## src/rtl/pq_sched_pkg.sv

```systemverilog
// Shared constants for the spike-packet priority-queue scheduler.
package pq_sched_pkg;

  // Default geometry of the requester array and packet format.
  localparam int DEF_NUM_PORTS   = 4;
  localparam int DEF_PACKET_SIZE = 32;
  localparam int DEF_SEQ_START   = 4;
  localparam int DEF_SEQ_WIDTH   = 4;

  // Scheduler FSM encoding.
  localparam logic [0:0] ST_ACCEPT = 1'b0;
  localparam logic [0:0] ST_DRAIN  = 1'b1;

endpackage

```

## src/rtl/pq_scheduler_rr_arbiter.sv

```systemverilog
// Round-robin arbiter: one-hot grant, search starts one past the last winner.
module rr_arbiter #(
  parameter int NUM_PORTS = 4
) (
  input  logic                 clk,
  input  logic                 rst,
  input  logic [NUM_PORTS-1:0] req,
  input  logic                 enable,
  output logic [NUM_PORTS-1:0] grant
);

  localparam int PTR_W = (NUM_PORTS > 1) ? $clog2(NUM_PORTS) : 1;

  logic [PTR_W-1:0]     ptr_q, ptr_d;
  logic [NUM_PORTS-1:0] grant_d;
  logic [PTR_W-1:0]     idx;
  logic                 found;

  // Pick the first requester after the pointer; pointer moves only on a grant.
  always_comb begin
    grant_d = '0;
    ptr_d   = ptr_q;
    found   = 1'b0;
    idx     = '0;
    if (enable) begin
      for (int k = 1; k <= NUM_PORTS; k++) begin
        idx = PTR_W'((int'(ptr_q) + k) % NUM_PORTS);
        if (!found && req[idx]) begin
          found        = 1'b1;
          grant_d[idx] = 1'b1;
          ptr_d        = idx;
        end
      end
    end
  end

  assign grant = grant_d;

  // Last-granted pointer; reset value makes port 0 the first winner.
  always_ff @(posedge clk) begin
    if (rst) ptr_q <= PTR_W'(NUM_PORTS - 1);
    else     ptr_q <= ptr_d;
  end

endmodule

```

## src/rtl/pq_scheduler.sv

```systemverilog
// Priority-queue scheduler: accepts spike packets into the queue during a
// time step, then drains the packets of that step to the output on tick.
//
// state  | meaning
// ACCEPT | arbitrate requesters into the queue for current_seq
// DRAIN  | pop queue entries whose seq equals current_seq to the output
module pq_scheduler
  import pq_sched_pkg::*;
#(
  parameter int NUM_PORTS   = DEF_NUM_PORTS,
  parameter int PACKET_SIZE = DEF_PACKET_SIZE,
  parameter int SEQ_START   = DEF_SEQ_START,
  parameter int SEQ_WIDTH   = DEF_SEQ_WIDTH
) (
  input  logic                             clk,
  input  logic                             rst,
  input  logic [NUM_PORTS-1:0]             req_valid,
  input  logic [NUM_PORTS*PACKET_SIZE-1:0] req_data,
  output logic [NUM_PORTS-1:0]             req_ready,
  input  logic                             tick,
  output logic [SEQ_WIDTH-1:0]             current_seq,
  output logic                             q_wrEn,
  output logic [PACKET_SIZE-1:0]           q_wrData,
  output logic                             q_rdEn,
  input  logic [PACKET_SIZE-1:0]           q_rdData,
  input  logic                             q_full,
  input  logic                             q_empty,
  input  logic                             q_busy,
  output logic                             out_valid,
  output logic [PACKET_SIZE-1:0]           out_data,
  input  logic                             out_ready,
  output logic                             tick_overrun
);

  logic [0:0]             state_q, state_d;
  logic [SEQ_WIDTH-1:0]   seq_q, seq_d;
  logic                   out_valid_q, out_valid_d;
  logic [PACKET_SIZE-1:0] out_data_q, out_data_d;
  logic                   pending_q, pending_d;
  logic                   overrun_q, overrun_d;

  logic [SEQ_WIDTH-1:0]   head_seq;
  logic                   head_match;
  logic                   in_accept, in_drain;
  logic                   arb_en, drain_rd, drain_done;
  logic [NUM_PORTS-1:0]   grant;

  // Status decode; everything that drives the queue is suppressed under reset.
  always_comb begin
    head_seq   = q_rdData[SEQ_START +: SEQ_WIDTH];
    head_match = !q_empty && (head_seq == seq_q);
    in_accept  = !rst && (state_q == ST_ACCEPT);
    in_drain   = !rst && (state_q == ST_DRAIN);
    // A pending tick turns ACCEPT straight back into DRAIN, so no grant then.
    arb_en     = in_accept && !tick && !pending_q && !q_full && !q_busy;
    drain_rd   = in_drain && !q_busy && head_match && (!out_valid_q || out_ready);
    drain_done = in_drain && !q_busy && !head_match;
  end

  rr_arbiter #(
    .NUM_PORTS (NUM_PORTS)
  ) u_arb (
    .clk    (clk),
    .rst    (rst),
    .req    (req_valid),
    .enable (arb_en),
    .grant  (grant)
  );

  // Forward the granted requester's packet to the queue write port.
  always_comb begin
    q_wrData = '0;
    for (int i = 0; i < NUM_PORTS; i++) begin
      if (grant[i]) q_wrData = q_wrData | req_data[i*PACKET_SIZE +: PACKET_SIZE];
    end
  end

  assign req_ready    = grant;
  assign q_wrEn       = |grant;
  assign q_rdEn       = drain_rd;
  assign current_seq  = seq_q;
  assign out_valid    = out_valid_q;
  assign out_data     = out_data_q;
  assign tick_overrun = overrun_q;

  // FSM, time-step counter and tick bookkeeping.
  always_comb begin
    state_d   = state_q;
    seq_d     = seq_q;
    pending_d = pending_q;
    overrun_d = overrun_q;
    if (state_q == ST_ACCEPT) begin
      if (pending_q) begin
        state_d   = ST_DRAIN;
        pending_d = 1'b0;
        if (tick) overrun_d = 1'b1;
      end else if (tick) begin
        state_d = ST_DRAIN;
      end
    end else begin
      if (tick) begin
        if (pending_q) overrun_d = 1'b1;
        else           pending_d = 1'b1;
      end
      if (drain_done) begin
        seq_d   = seq_q + SEQ_WIDTH'(1);
        state_d = ST_ACCEPT;
      end
    end
  end

  // Output register: load on a queue read, release on downstream accept.
  always_comb begin
    out_valid_d = out_valid_q;
    out_data_d  = out_data_q;
    if (drain_rd) begin
      out_valid_d = 1'b1;
      out_data_d  = q_rdData;
    end else if (out_ready) begin
      out_valid_d = 1'b0;
    end
  end

  // State registers.
  always_ff @(posedge clk) begin
    if (rst) begin
      state_q     <= ST_ACCEPT;
      seq_q       <= '0;
      out_valid_q <= 1'b0;
      out_data_q  <= '0;
      pending_q   <= 1'b0;
      overrun_q   <= 1'b0;
    end else begin
      state_q     <= state_d;
      seq_q       <= seq_d;
      out_valid_q <= out_valid_d;
      out_data_q  <= out_data_d;
      pending_q   <= pending_d;
      overrun_q   <= overrun_d;
    end
  end

endmodule

```

## config.mk

```make
export PLATFORM = asap7
export DESIGN_NAME = pq_scheduler
export DESIGN_NICKNAME = d
export VERILOG_FILES = /design/src/rtl/pq_sched_pkg.sv /design/src/rtl/pq_scheduler_rr_arbiter.sv /design/src/rtl/pq_scheduler.sv
export SDC_FILE = /design/constraint.sdc
export NUM_CORES = 1
export LEC_CHECK = 0
export BUFFER_PORTS_ARGS = -buffer_cell BUFx3_ASAP7_75t_R
export CAP_MARGIN = 15
export CORE_MARGIN = 1
export CORE_UTILIZATION = 46
export CORNER = TC
export DETAILED_ROUTE_END_ITERATION = 12
export PLACE_DENSITY = 0.87
export SKIP_LAST_GASP = 1
export SLEW_MARGIN = 20
export SYNTH_ARGS = -nofsm -noshare
export SYNTH_HDL_FRONTEND = slang
export SYNTH_SLANG_ARGS = --single-unit
```

## constraint.sdc

```tcl
# times in ps, capacitances in fF
create_clock -name clk -period 760 [get_ports clk]
set_input_delay 38 -clock clk [delete_from_list [all_inputs] [get_ports clk]]
set_output_delay 38 -clock clk [all_outputs]
set_load 0.5 [all_outputs]
```

# ---- After elaboration in Yosys (flattened, before gate mapping)
# Index checks and enable logic that the tools add are counted.
# Widths: inputs -> output; s select.
dict set report word_totals {
  regBits 42
  input_bits 171
  out_inout_bits 76
  word_cells 114
}
dict set report classes {
  add_sub_neg 5
  n_lt_le_gt_ge 8
  eq_ne 1
  mux 49
  bitwise 7
  reduce_logical 37
}
# operator n
set ops {}
lappend ops {{$mux 32} 4}
lappend ops {{$or 32x32->32} 3}
lappend ops {{$mux 4} 8}
lappend ops {{$mux 1} 25}
lappend ops {{$logic_and 1x1->1} 18}
lappend ops {{$lt 2x3->1 const B} 4}
lappend ops {{$or 4x4->4} 3}
lappend ops {{$logic_not 1->1} 11}
lappend ops {{$bmux 1 s2} 4}
lappend ops {{$demux 1 s2} 4}
lappend ops {{$ge 2x1->1 const B} 4}
lappend ops {{$mux 2} 4}
lappend ops {{$reduce_and 2->1} 3}
lappend ops {{$add 2x1->2 const B} 2}
lappend ops {{$add 2x2->2 const B} 2}
lappend ops {{$add 4x1->4 const B} 1}
lappend ops {{$eq 4x4->1} 1}
lappend ops {{$reduce_bool 4->1} 1}
lappend ops {{$reduce_or 4->1} 1}
lappend ops {{$reduce_bool 2->1} 1}
lappend ops {{$reduce_or 2->1} 1}
lappend ops {{$logic_or 1x1->1} 1}
lappend ops {{$not 1->1} 1}

# ---- Logic depth before layout (Yosys ltp)
# Gate-level depths: netlist of run 1.
dict set report depth {
  ltp_word 26
  mapped_depth 7
  mapped_depth_nobuf 5
}

# ---- Modules after synthesis
# A second synthesis of run 1 with hierarchy kept.
dict set report hier_totals {
  hier_cells 319
  area_unflattened_um2 40.430
}
# module n_inst cells_each area_each_um2
set modules_own_cells {}
lappend modules_own_cells {pq_scheduler 1 268 34.788}
lappend modules_own_cells {rr_arbiter 1 51 5.642}

# ---- Worst setup path before layout of run 1
# No wires, ideal clock.
dict set report synth_path {
  kind {reg-to-output}
  startpoint {reg u_arb.ptr_q[0]}
  endpoint {out q_wrData[11]}
  arrival_time_ps 237.5
  required_time_ps 722.0
  path_slack_ps 484.5
  path_stages_with_launch 6
  path_buffers 2
  cell_sequence {DFFHQNx1 BUFx2 AOI221x1 BUFx3 AO22x1 AO222x2}
}
dict set report synth_via {
  elab_chain_len 24
}
# item line
set synth_rtl {}
lappend synth_rtl {{start, declared} pq_scheduler_rr_arbiter.sv:14} ;# logic [PTR_W-1:0] ptr_q, ptr_d;
lappend synth_rtl {{start signal, assigned} pq_scheduler_rr_arbiter.sv:41} ;# if (rst) ptr_q <= PTR_W'(NUM_PORTS - 1);
lappend synth_rtl {{start signal, assigned} pq_scheduler_rr_arbiter.sv:42} ;# else ptr_q <= ptr_d;
lappend synth_rtl {{parallel branches: the longest is 15 deep, another holds $lt 2x3->1} --}
lappend synth_rtl {{$mux 4 (*)} pq_scheduler_rr_arbiter.sv:28} ;# if (!found && req[idx]) begin
lappend synth_rtl {{$mux 4 (*)} pq_scheduler_rr_arbiter.sv:25} ;# if (enable) begin
lappend synth_rtl {{$mux 32} pq_scheduler.sv:74} ;# if (grant[i]) q_wrData = q_wrData | req_data[i*PACKET_SIZE +: PACKET_SIZE];
lappend synth_rtl {{$or 32x32->32} pq_scheduler.sv:74}
lappend synth_rtl {{$mux 32} pq_scheduler.sv:74}
lappend synth_rtl {{$or 32x32->32} pq_scheduler.sv:74}
lappend synth_rtl {{$mux 32} pq_scheduler.sv:74}
lappend synth_rtl {{$or 32x32->32} pq_scheduler.sv:74}
lappend synth_rtl {{$mux 32 (*)} pq_scheduler.sv:74}
lappend synth_rtl {{end, declared} pq_scheduler.sv:23} ;# output logic [PACKET_SIZE-1:0] q_wrData,
# Every way passes the cells marked *. The select of a mux whose other input is x is not followed.

# ---- Final worst setup path of run 1
dict set report layout_path {
  startpoint {reg state_q}
  endpoint {out q_rdEn}
}
dict set report layout_via {
  elab_chain_len 4
}
# item line
set layout_rtl {}
lappend layout_rtl {{start, declared} pq_scheduler.sv:35} ;# logic [0:0] state_q, state_d;
lappend layout_rtl {{start signal, assigned} pq_scheduler.sv:134} ;# state_q <= state_d;
lappend layout_rtl {{$logic_and 1x1->1} pq_scheduler.sv:53} ;# in_drain = !rst && (state_q == ST_DRAIN);
lappend layout_rtl {{$logic_and 1x1->1 (3 in a row)} pq_scheduler.sv:56} ;# drain_rd = in_drain && !q_busy && head_match && (!out_valid_q || out_ready);
lappend layout_rtl {{end, declared} pq_scheduler.sv:24} ;# output logic q_rdEn,
# No other way between the ends.

==> results of run 1 <==
-- layer usage --
layer / vias up / global-route usage / wire (µm)
M7: - / 0 / 0
M6: 0 / 0 / 0
M5: 0 / 0.0536 / 117
M4: 135 / 0.0952 / 314
M3: 477 / 0.232 / 612
M2: 2208 / 0.252 / 436
M1: 1726 / - / -
-- layout by cell type, fill, tap and decap left out, types with 4 or more instances in the layout --
| cell type | count |
|---|---|
| XOR2x2 | 4 |
| DFFHQNx1 | 42 |
| AO221x2 | 12 |
| OA21x2 | 6 |
| AND2x2 | 8 |
| OR3x1 | 5 |
| AO21x1 | 40 |
| BUFx3 | 247 |
| AND3x1 | 18 |
| NOR2x1 | 4 |
| OA211x2 | 34 |
| AO22x1 | 32 |
| BUFx2 | 6 |
| AO222x2 | 20 |
| NAND2x1 | 7 |
| INVx1 | 50 |
-- registers in the layout, summed over array words and instances (netlist names) --
name / count
current_seq: 4
out_data: 32
out_valid: 1
pending_q: 1
state_q: 1
tick_overrun: 1
u_arb.ptr_q: 2
-- cells in the mapped netlist, drive strengths merged --
library cell	number
INV	50
DFFHQN	42
AO21	40
BUF	34
OA211	34
AO22	32
AO222	20
AND3	19
AO221	14
AND2	9
NAND2	7
OA21	6
NOR2	5
OR3	5
XOR2	4
AND5	2
OAI21	2
OR2	2
OR5	2
XNOR2	2
AND4	1
AO32	1
AOI221	1
AOI22	1
NOR3	1
OA31	1
OR4	1
-- worst max path at each step --
| stage | start | to | slack, ps | cells past startpoint |
|---|---|---|---|---|
| global route | state_q | q_rdEn | 230 | 5 |
| CTS | state_q | q_rdEn | 260 | 5 |
| finish | state_q | q_rdEn | 252 | 5 |
| floorplan | u_arb.ptr_q[0] | q_wrData[11] | 484 | 5 |
| detailed placement | rst | q_wrData[13] | 316 | 7 |
| global placement | rst | q_wrData[12] | 317 | 7 |
-- metrics by stage --
stage	hold slack [ps]	utilization	area (µm²)
3_3_place_gp	63.0	0.701	63.3
2_1_floorplan	43.7	-	42.7
6_report	5.64	0.717	64.8
4_1_cts	5.76	0.714	64.5
5_1_grt	1.42	0.717	64.8
3_5_place_dp	62.6	0.701	63.3
-- kinds of logic after synthesis --
| family | synth area share |
|---|---|
| compound gates | 0.443 |
| xor+xnor | 0.0229 |
| buf+inv | 0.122 |
| flops | 0.287 |
| simple gates | 0.125 |
-- area by class of cell --
class / count / area share
Clock buffer: 8 / 0.0173
Tap cell: 70 / 0.0315
Sequential cell: 42 / 0.189
Inverter: 50 / 0.0338
Timing Repair Buffer: 250 / 0.339
Multi-Input combinational cell: 212 / 0.390
-- what timing repair did --
item / 4_1_cts / 5_1_grt
resized for setup: 0 / 0
endpoints found under the hold margin: 1 / 0
hold buffers: 1 / 0
setup buffers: 0 / 0
-- power groups by stage --
stage / Combinational [mW] / Clock (mW) / Sequential (mW)
after floorplan: 0.0158 / 0 / 0.0691
after global placement: 0.0372 / 0 / 0.0695
after detailed placement: 0.0376 / 0 / 0.0695
after CTS: 0.0378 / 0.0494 / 0.0664
after global routing: 0.0398 / 0.0514 / 0.0665
final: 0.0383 / 0.0496 / 0.0664
==> results.yml, run 1 <==
critical_path:
  path_delay_family: "simple AND/OR/NAND/NOR gates"
  slowest_delay_ps: 126
  reg2regPathDepth: 5
  worstSetupPathType: "reg -> out"
  r2r-end: "out_valid"
  worstPathCellList: "OR3x1 > NOR2x1 > NAND2x1 > INVx1 > BUFx3"
  crit_slowest_cell: "NAND2x1"
  cp_max_fo: 33
  worst_setup_path_end_kind: "output port"
  r2r_start: "state_q"
  worstPathRequired_ps: 722
  worst-path-buf-inv: 2
  cp-start-kind: "flop"
  worstPathArrival_ps: 470
  r2r_slack_ps: 329
drt:
  drtIter0Drc: 139
  ant_nets: 0
  drt_wl_total_um: 1480
  first_pass_iters: 4
  vias_per_cell: 7.19
  drc: 0
  wl_per_cell_um: 2.34
  via_count: 4546
finish:
  seq_area_um2: 12.2
  drive_gt1_frac: 0.623
  fillCellCount: 469
  fin_nets: 732
  n_antenna_cell: 0
  instances_no_fill: 632
  multi_input_area_um2: 25.2
  syn_to_final_growth_pct: 51.7
clocking:
  clock_latency_ps: 55
  tritoncts: "built"
  clock-root-buffer: "BUFx2"
  numCtsBuffers: 5
  clock_path_buffers: 2
  cts_max_level: 2
  clock_sinks: 42
  clkSlewWorstSetupHoldPaths_ps: 40
flow_run:
  max-cap-violations: 0
timing:
  period_share: 0.668
  final_hold_viol_count: 0
  finalSetupViolations: 0
  worst_pin_slew_ps: 230
  slew_violations: 0
  slew_headroom: 0.280
  finalCriticalPeriod_ps: 508
  finalWorstSetupSlack_ps: 252
  finClkSkew_ps: 4.37
  rsz0062_at_grt: "false"
  fin_tns_setup_ps: 0
  fmax_mhz: 1970
power_and_ir_drop:
  switchingPower_mw: 0.0358
  internal_power_mw: 0.118
  p_per_area_nw_per_um2: 2380
  seqPwrFrac: 0.431
  swShare: 0.232
  ir_drop_v: 0.000848
  p_leak_nw: 71.6
  power_mw: 0.154
  p_comb_frac: 0.248
  clkPwrFrac: 0.321
hold_path:
  holdPathStages: 2
  hp-class: "in -> reg"
  hold_path_end: "out_data[11]"
  hold_start: "q_rdData[11]"
floorplan:
  pin_count: 247
  die-area_um2: 135
  start_util: 0.473
  rows: 35
  core_region_area_um2: 90.3
  fp.dieH_um: 11.6
  dieWidth_um: 11.6
yosys:
  ys_seq_elements: 42
  synthesis.instances: 338
  synth_top_cell_area_share: 0.287
  synth_area_um2: 42.7
  synth_nets: 509
  yosys-top-cells-area: "DFFHQNx1 (29%), AO22x1 (9.8%), OA211x2 (9.3%), AO21x1 (8.2%), AO222x2 (8.2%)"
  yosysSeqAreaShare: 0.287
  avgSynthCellArea_um2: 0.126
  synthDominantAreaCellType: "DFFHQNx1"
  yosysWarningCount: 1
  synth_cell_type_count: 36
grt:
  grt_remaining_overflow: 0
  grt_pass1_vias: 4257
  grt_max_degree: 51
  track_usage: 0.128
  grt_first_pass_wirelength_um: 2220
placed_design:
  dp_hpwl_um: 1210
  portBuffers: 246
  gp_congestion: 0.607
  dp_cells: 621
  place_ws_ps: 316
run_status:
  status: "finished clean"
Power figures use the tool's default switching activity.
==> run 2, diff against run 1 <==
- CORE_UTILIZATION: 46 -> 39
- PLACE_DENSITY: 0.87 -> 0.79
- clock period: 760 -> 431 ps (I/O delays scaled with it)
==> results.yml, run 2 (synthesized netlist as in run 1, its figures left out) <==
finish:
  fillCellCount: 510
  largest_reg_flops: 32
  n_antenna_cell: 0
  drive_gt1_frac: 0.648
  layout_commonest_cell: "BUFx3"
  syn_to_final_growth_pct: 58.6
  final_cell_mix: "BUFx3 (250), INVx1 (50), DFFHQNx1 (42), BUFx2 (41), AO21x1 (40)"
  fin_nets: 769
drt:
  drt_wl_total_um: 1470
  drtIter0Drc: 122
  wl_per_cell_um: 2.18
  via_count: 4687
  first_pass_iters: 4
  wl_m2_um: 461
  vias_per_cell: 6.94
  m4_length_um: 286
  drc: 0
  ant_nets: 0
  wl_m3_um: 612
placed_design:
  dp_hpwl_um: 1160
  portBuffers: 246
  gp_congestion: 0.601
  place_ws_ps: 90.9
timing:
  slew_violations: 0
  finalCriticalPeriod_ps: 409
  finalSetupViolations: 0
  slew_headroom: 0.638
  fmax_mhz: 2450
  finClkSkew_ps: 5.67
  worst_pin_slew_ps: 116
  final_hold_viol_count: 0
  period_share: 0.948
  rsz0062_at_grt: "false"
  fin_tns_setup_ps: 0
  finalWorstSetupSlack_ps: 22.4
run_status:
  status: "finished clean"
critical_path:
  worstPathArrival_ps: 387
  cp-start-kind: "flop"
  worstSetupPathType: "reg -> out"
  worstPathRequired_ps: 409
  worst_setup_path_end_kind: "output port"
  cp_max_fo: 21
power_and_ir_drop:
  p_leak_nw: 74.5
  p_per_area_nw_per_um2: 4080
  ir_drop_v: 0.00258
clocking:
  clock_latency_ps: 55
  clkSlewWorstSetupHoldPaths_ps: 41
  clock-root-buffer: "BUFx2"
  numCtsBuffers: 5
  tritoncts: "built"
  cts_max_level: 2
  post-cts-setup-buffers: 0
  clock_path_buffers: 2
  clock_sinks: 42
grt:
  grt_pass1_vias: 4345
  track_usage: 0.108
  grt_remaining_overflow: 0
  grt_max_degree: 42
  grt_first_pass_wirelength_um: 2180
flow_run:
  max-cap-violations: 0
floorplan:
  start_util: 0.399
  fp.dieH_um: 12.5
  pin_count: 247
  rows: 38
  dieWidth_um: 12.5
  die-area_um2: 155
  core_region_area_um2: 107
hold_path:
  hp-class: "in -> reg"
[run 2: changes by cell type in the layout (fill, tap and decap cells not counted), sizes merged]
cell,change
BUF,+37
[run 2: what timing repair did]
item	in CTS	in global routing
gates resized for setup	0	1
endpoints found under the setup margin	0	1
hold endpoints to repair	36	0
hold buffers	36	0
[run 2: layout make-up]
type | count | area, µm² | area share
well taps | 76 | 2.22 | 0.0327
inverters | 50 | 2.19 | 0.0323
clock buffers | 8 | 1.12 | 0.0166
multi-input cells | 212 | 25.3 | 0.374
repair buffers | 287 | 24.6 | 0.364
flip-flops and latches | 42 | 12.2 | 0.181
[run 2: per-stage QoR]
step | power, mW | area, µm² | hold WS, ps | cells | util
global placement | 0.189 | 63.9 | 45.7 | 631 | 0.598
floorplan | 0.150 | 42.7 | 27.3 | 338 | -
detailed placement | 0.189 | 63.9 | 46.1 | 631 | 0.598
CTS | 0.277 | 67.7 | 5.69 | 675 | 0.633
finish | 0.276 | 67.7 | 7.15 | 675 | 0.633
global route | 0.283 | 67.7 | 2.42 | 675 | 0.633
[run 2: worst max-delay path, cell delays in order (launching register included)]
cell and delay, ps:
DFFHQNx1 106, NAND2x1 22, AO21x1 24, AO32x1 60, AND2x4 49, AO222x2 47, BUFx3 19
[run 2: routing by layer]
layer / up-vias / global-route usage / share of wire
M7: - / 0 / 0
M6: 0 / 0 / 0
M5: 0 / 0.0371 / 0.076
M4: 115 / 0.0558 / 0.19
M3: 454 / 0.201 / 0.42
M2: 2317 / 0.240 / 0.31
M1: 1801 / - / -
[run 2: path summary, 6_finish.rpt]
path / depth (start not counted) / startpoint / endpoint / slack [ps]
setup / recovery: 6 / u_arb.ptr_q[0] / q_wrData[11] / 22
hold / removal: 3 / q_rdData[26] / out_data[26] / 7
setup reg to reg: 6 / current_seq[0] / current_seq[3] / 99
hold reg to reg: 2 / current_seq[0] / current_seq[0] / 76
[run 2: where the power goes]
| part | switching (mW) | internal, mW |
|---|---|---|
| Combinational | 0.0242 | 0.0483 |
| Clock | 0.0379 | 0.0487 |
| Sequential | 0.00141 | 0.116 |
| Total | 0.0635 | 0.213 |
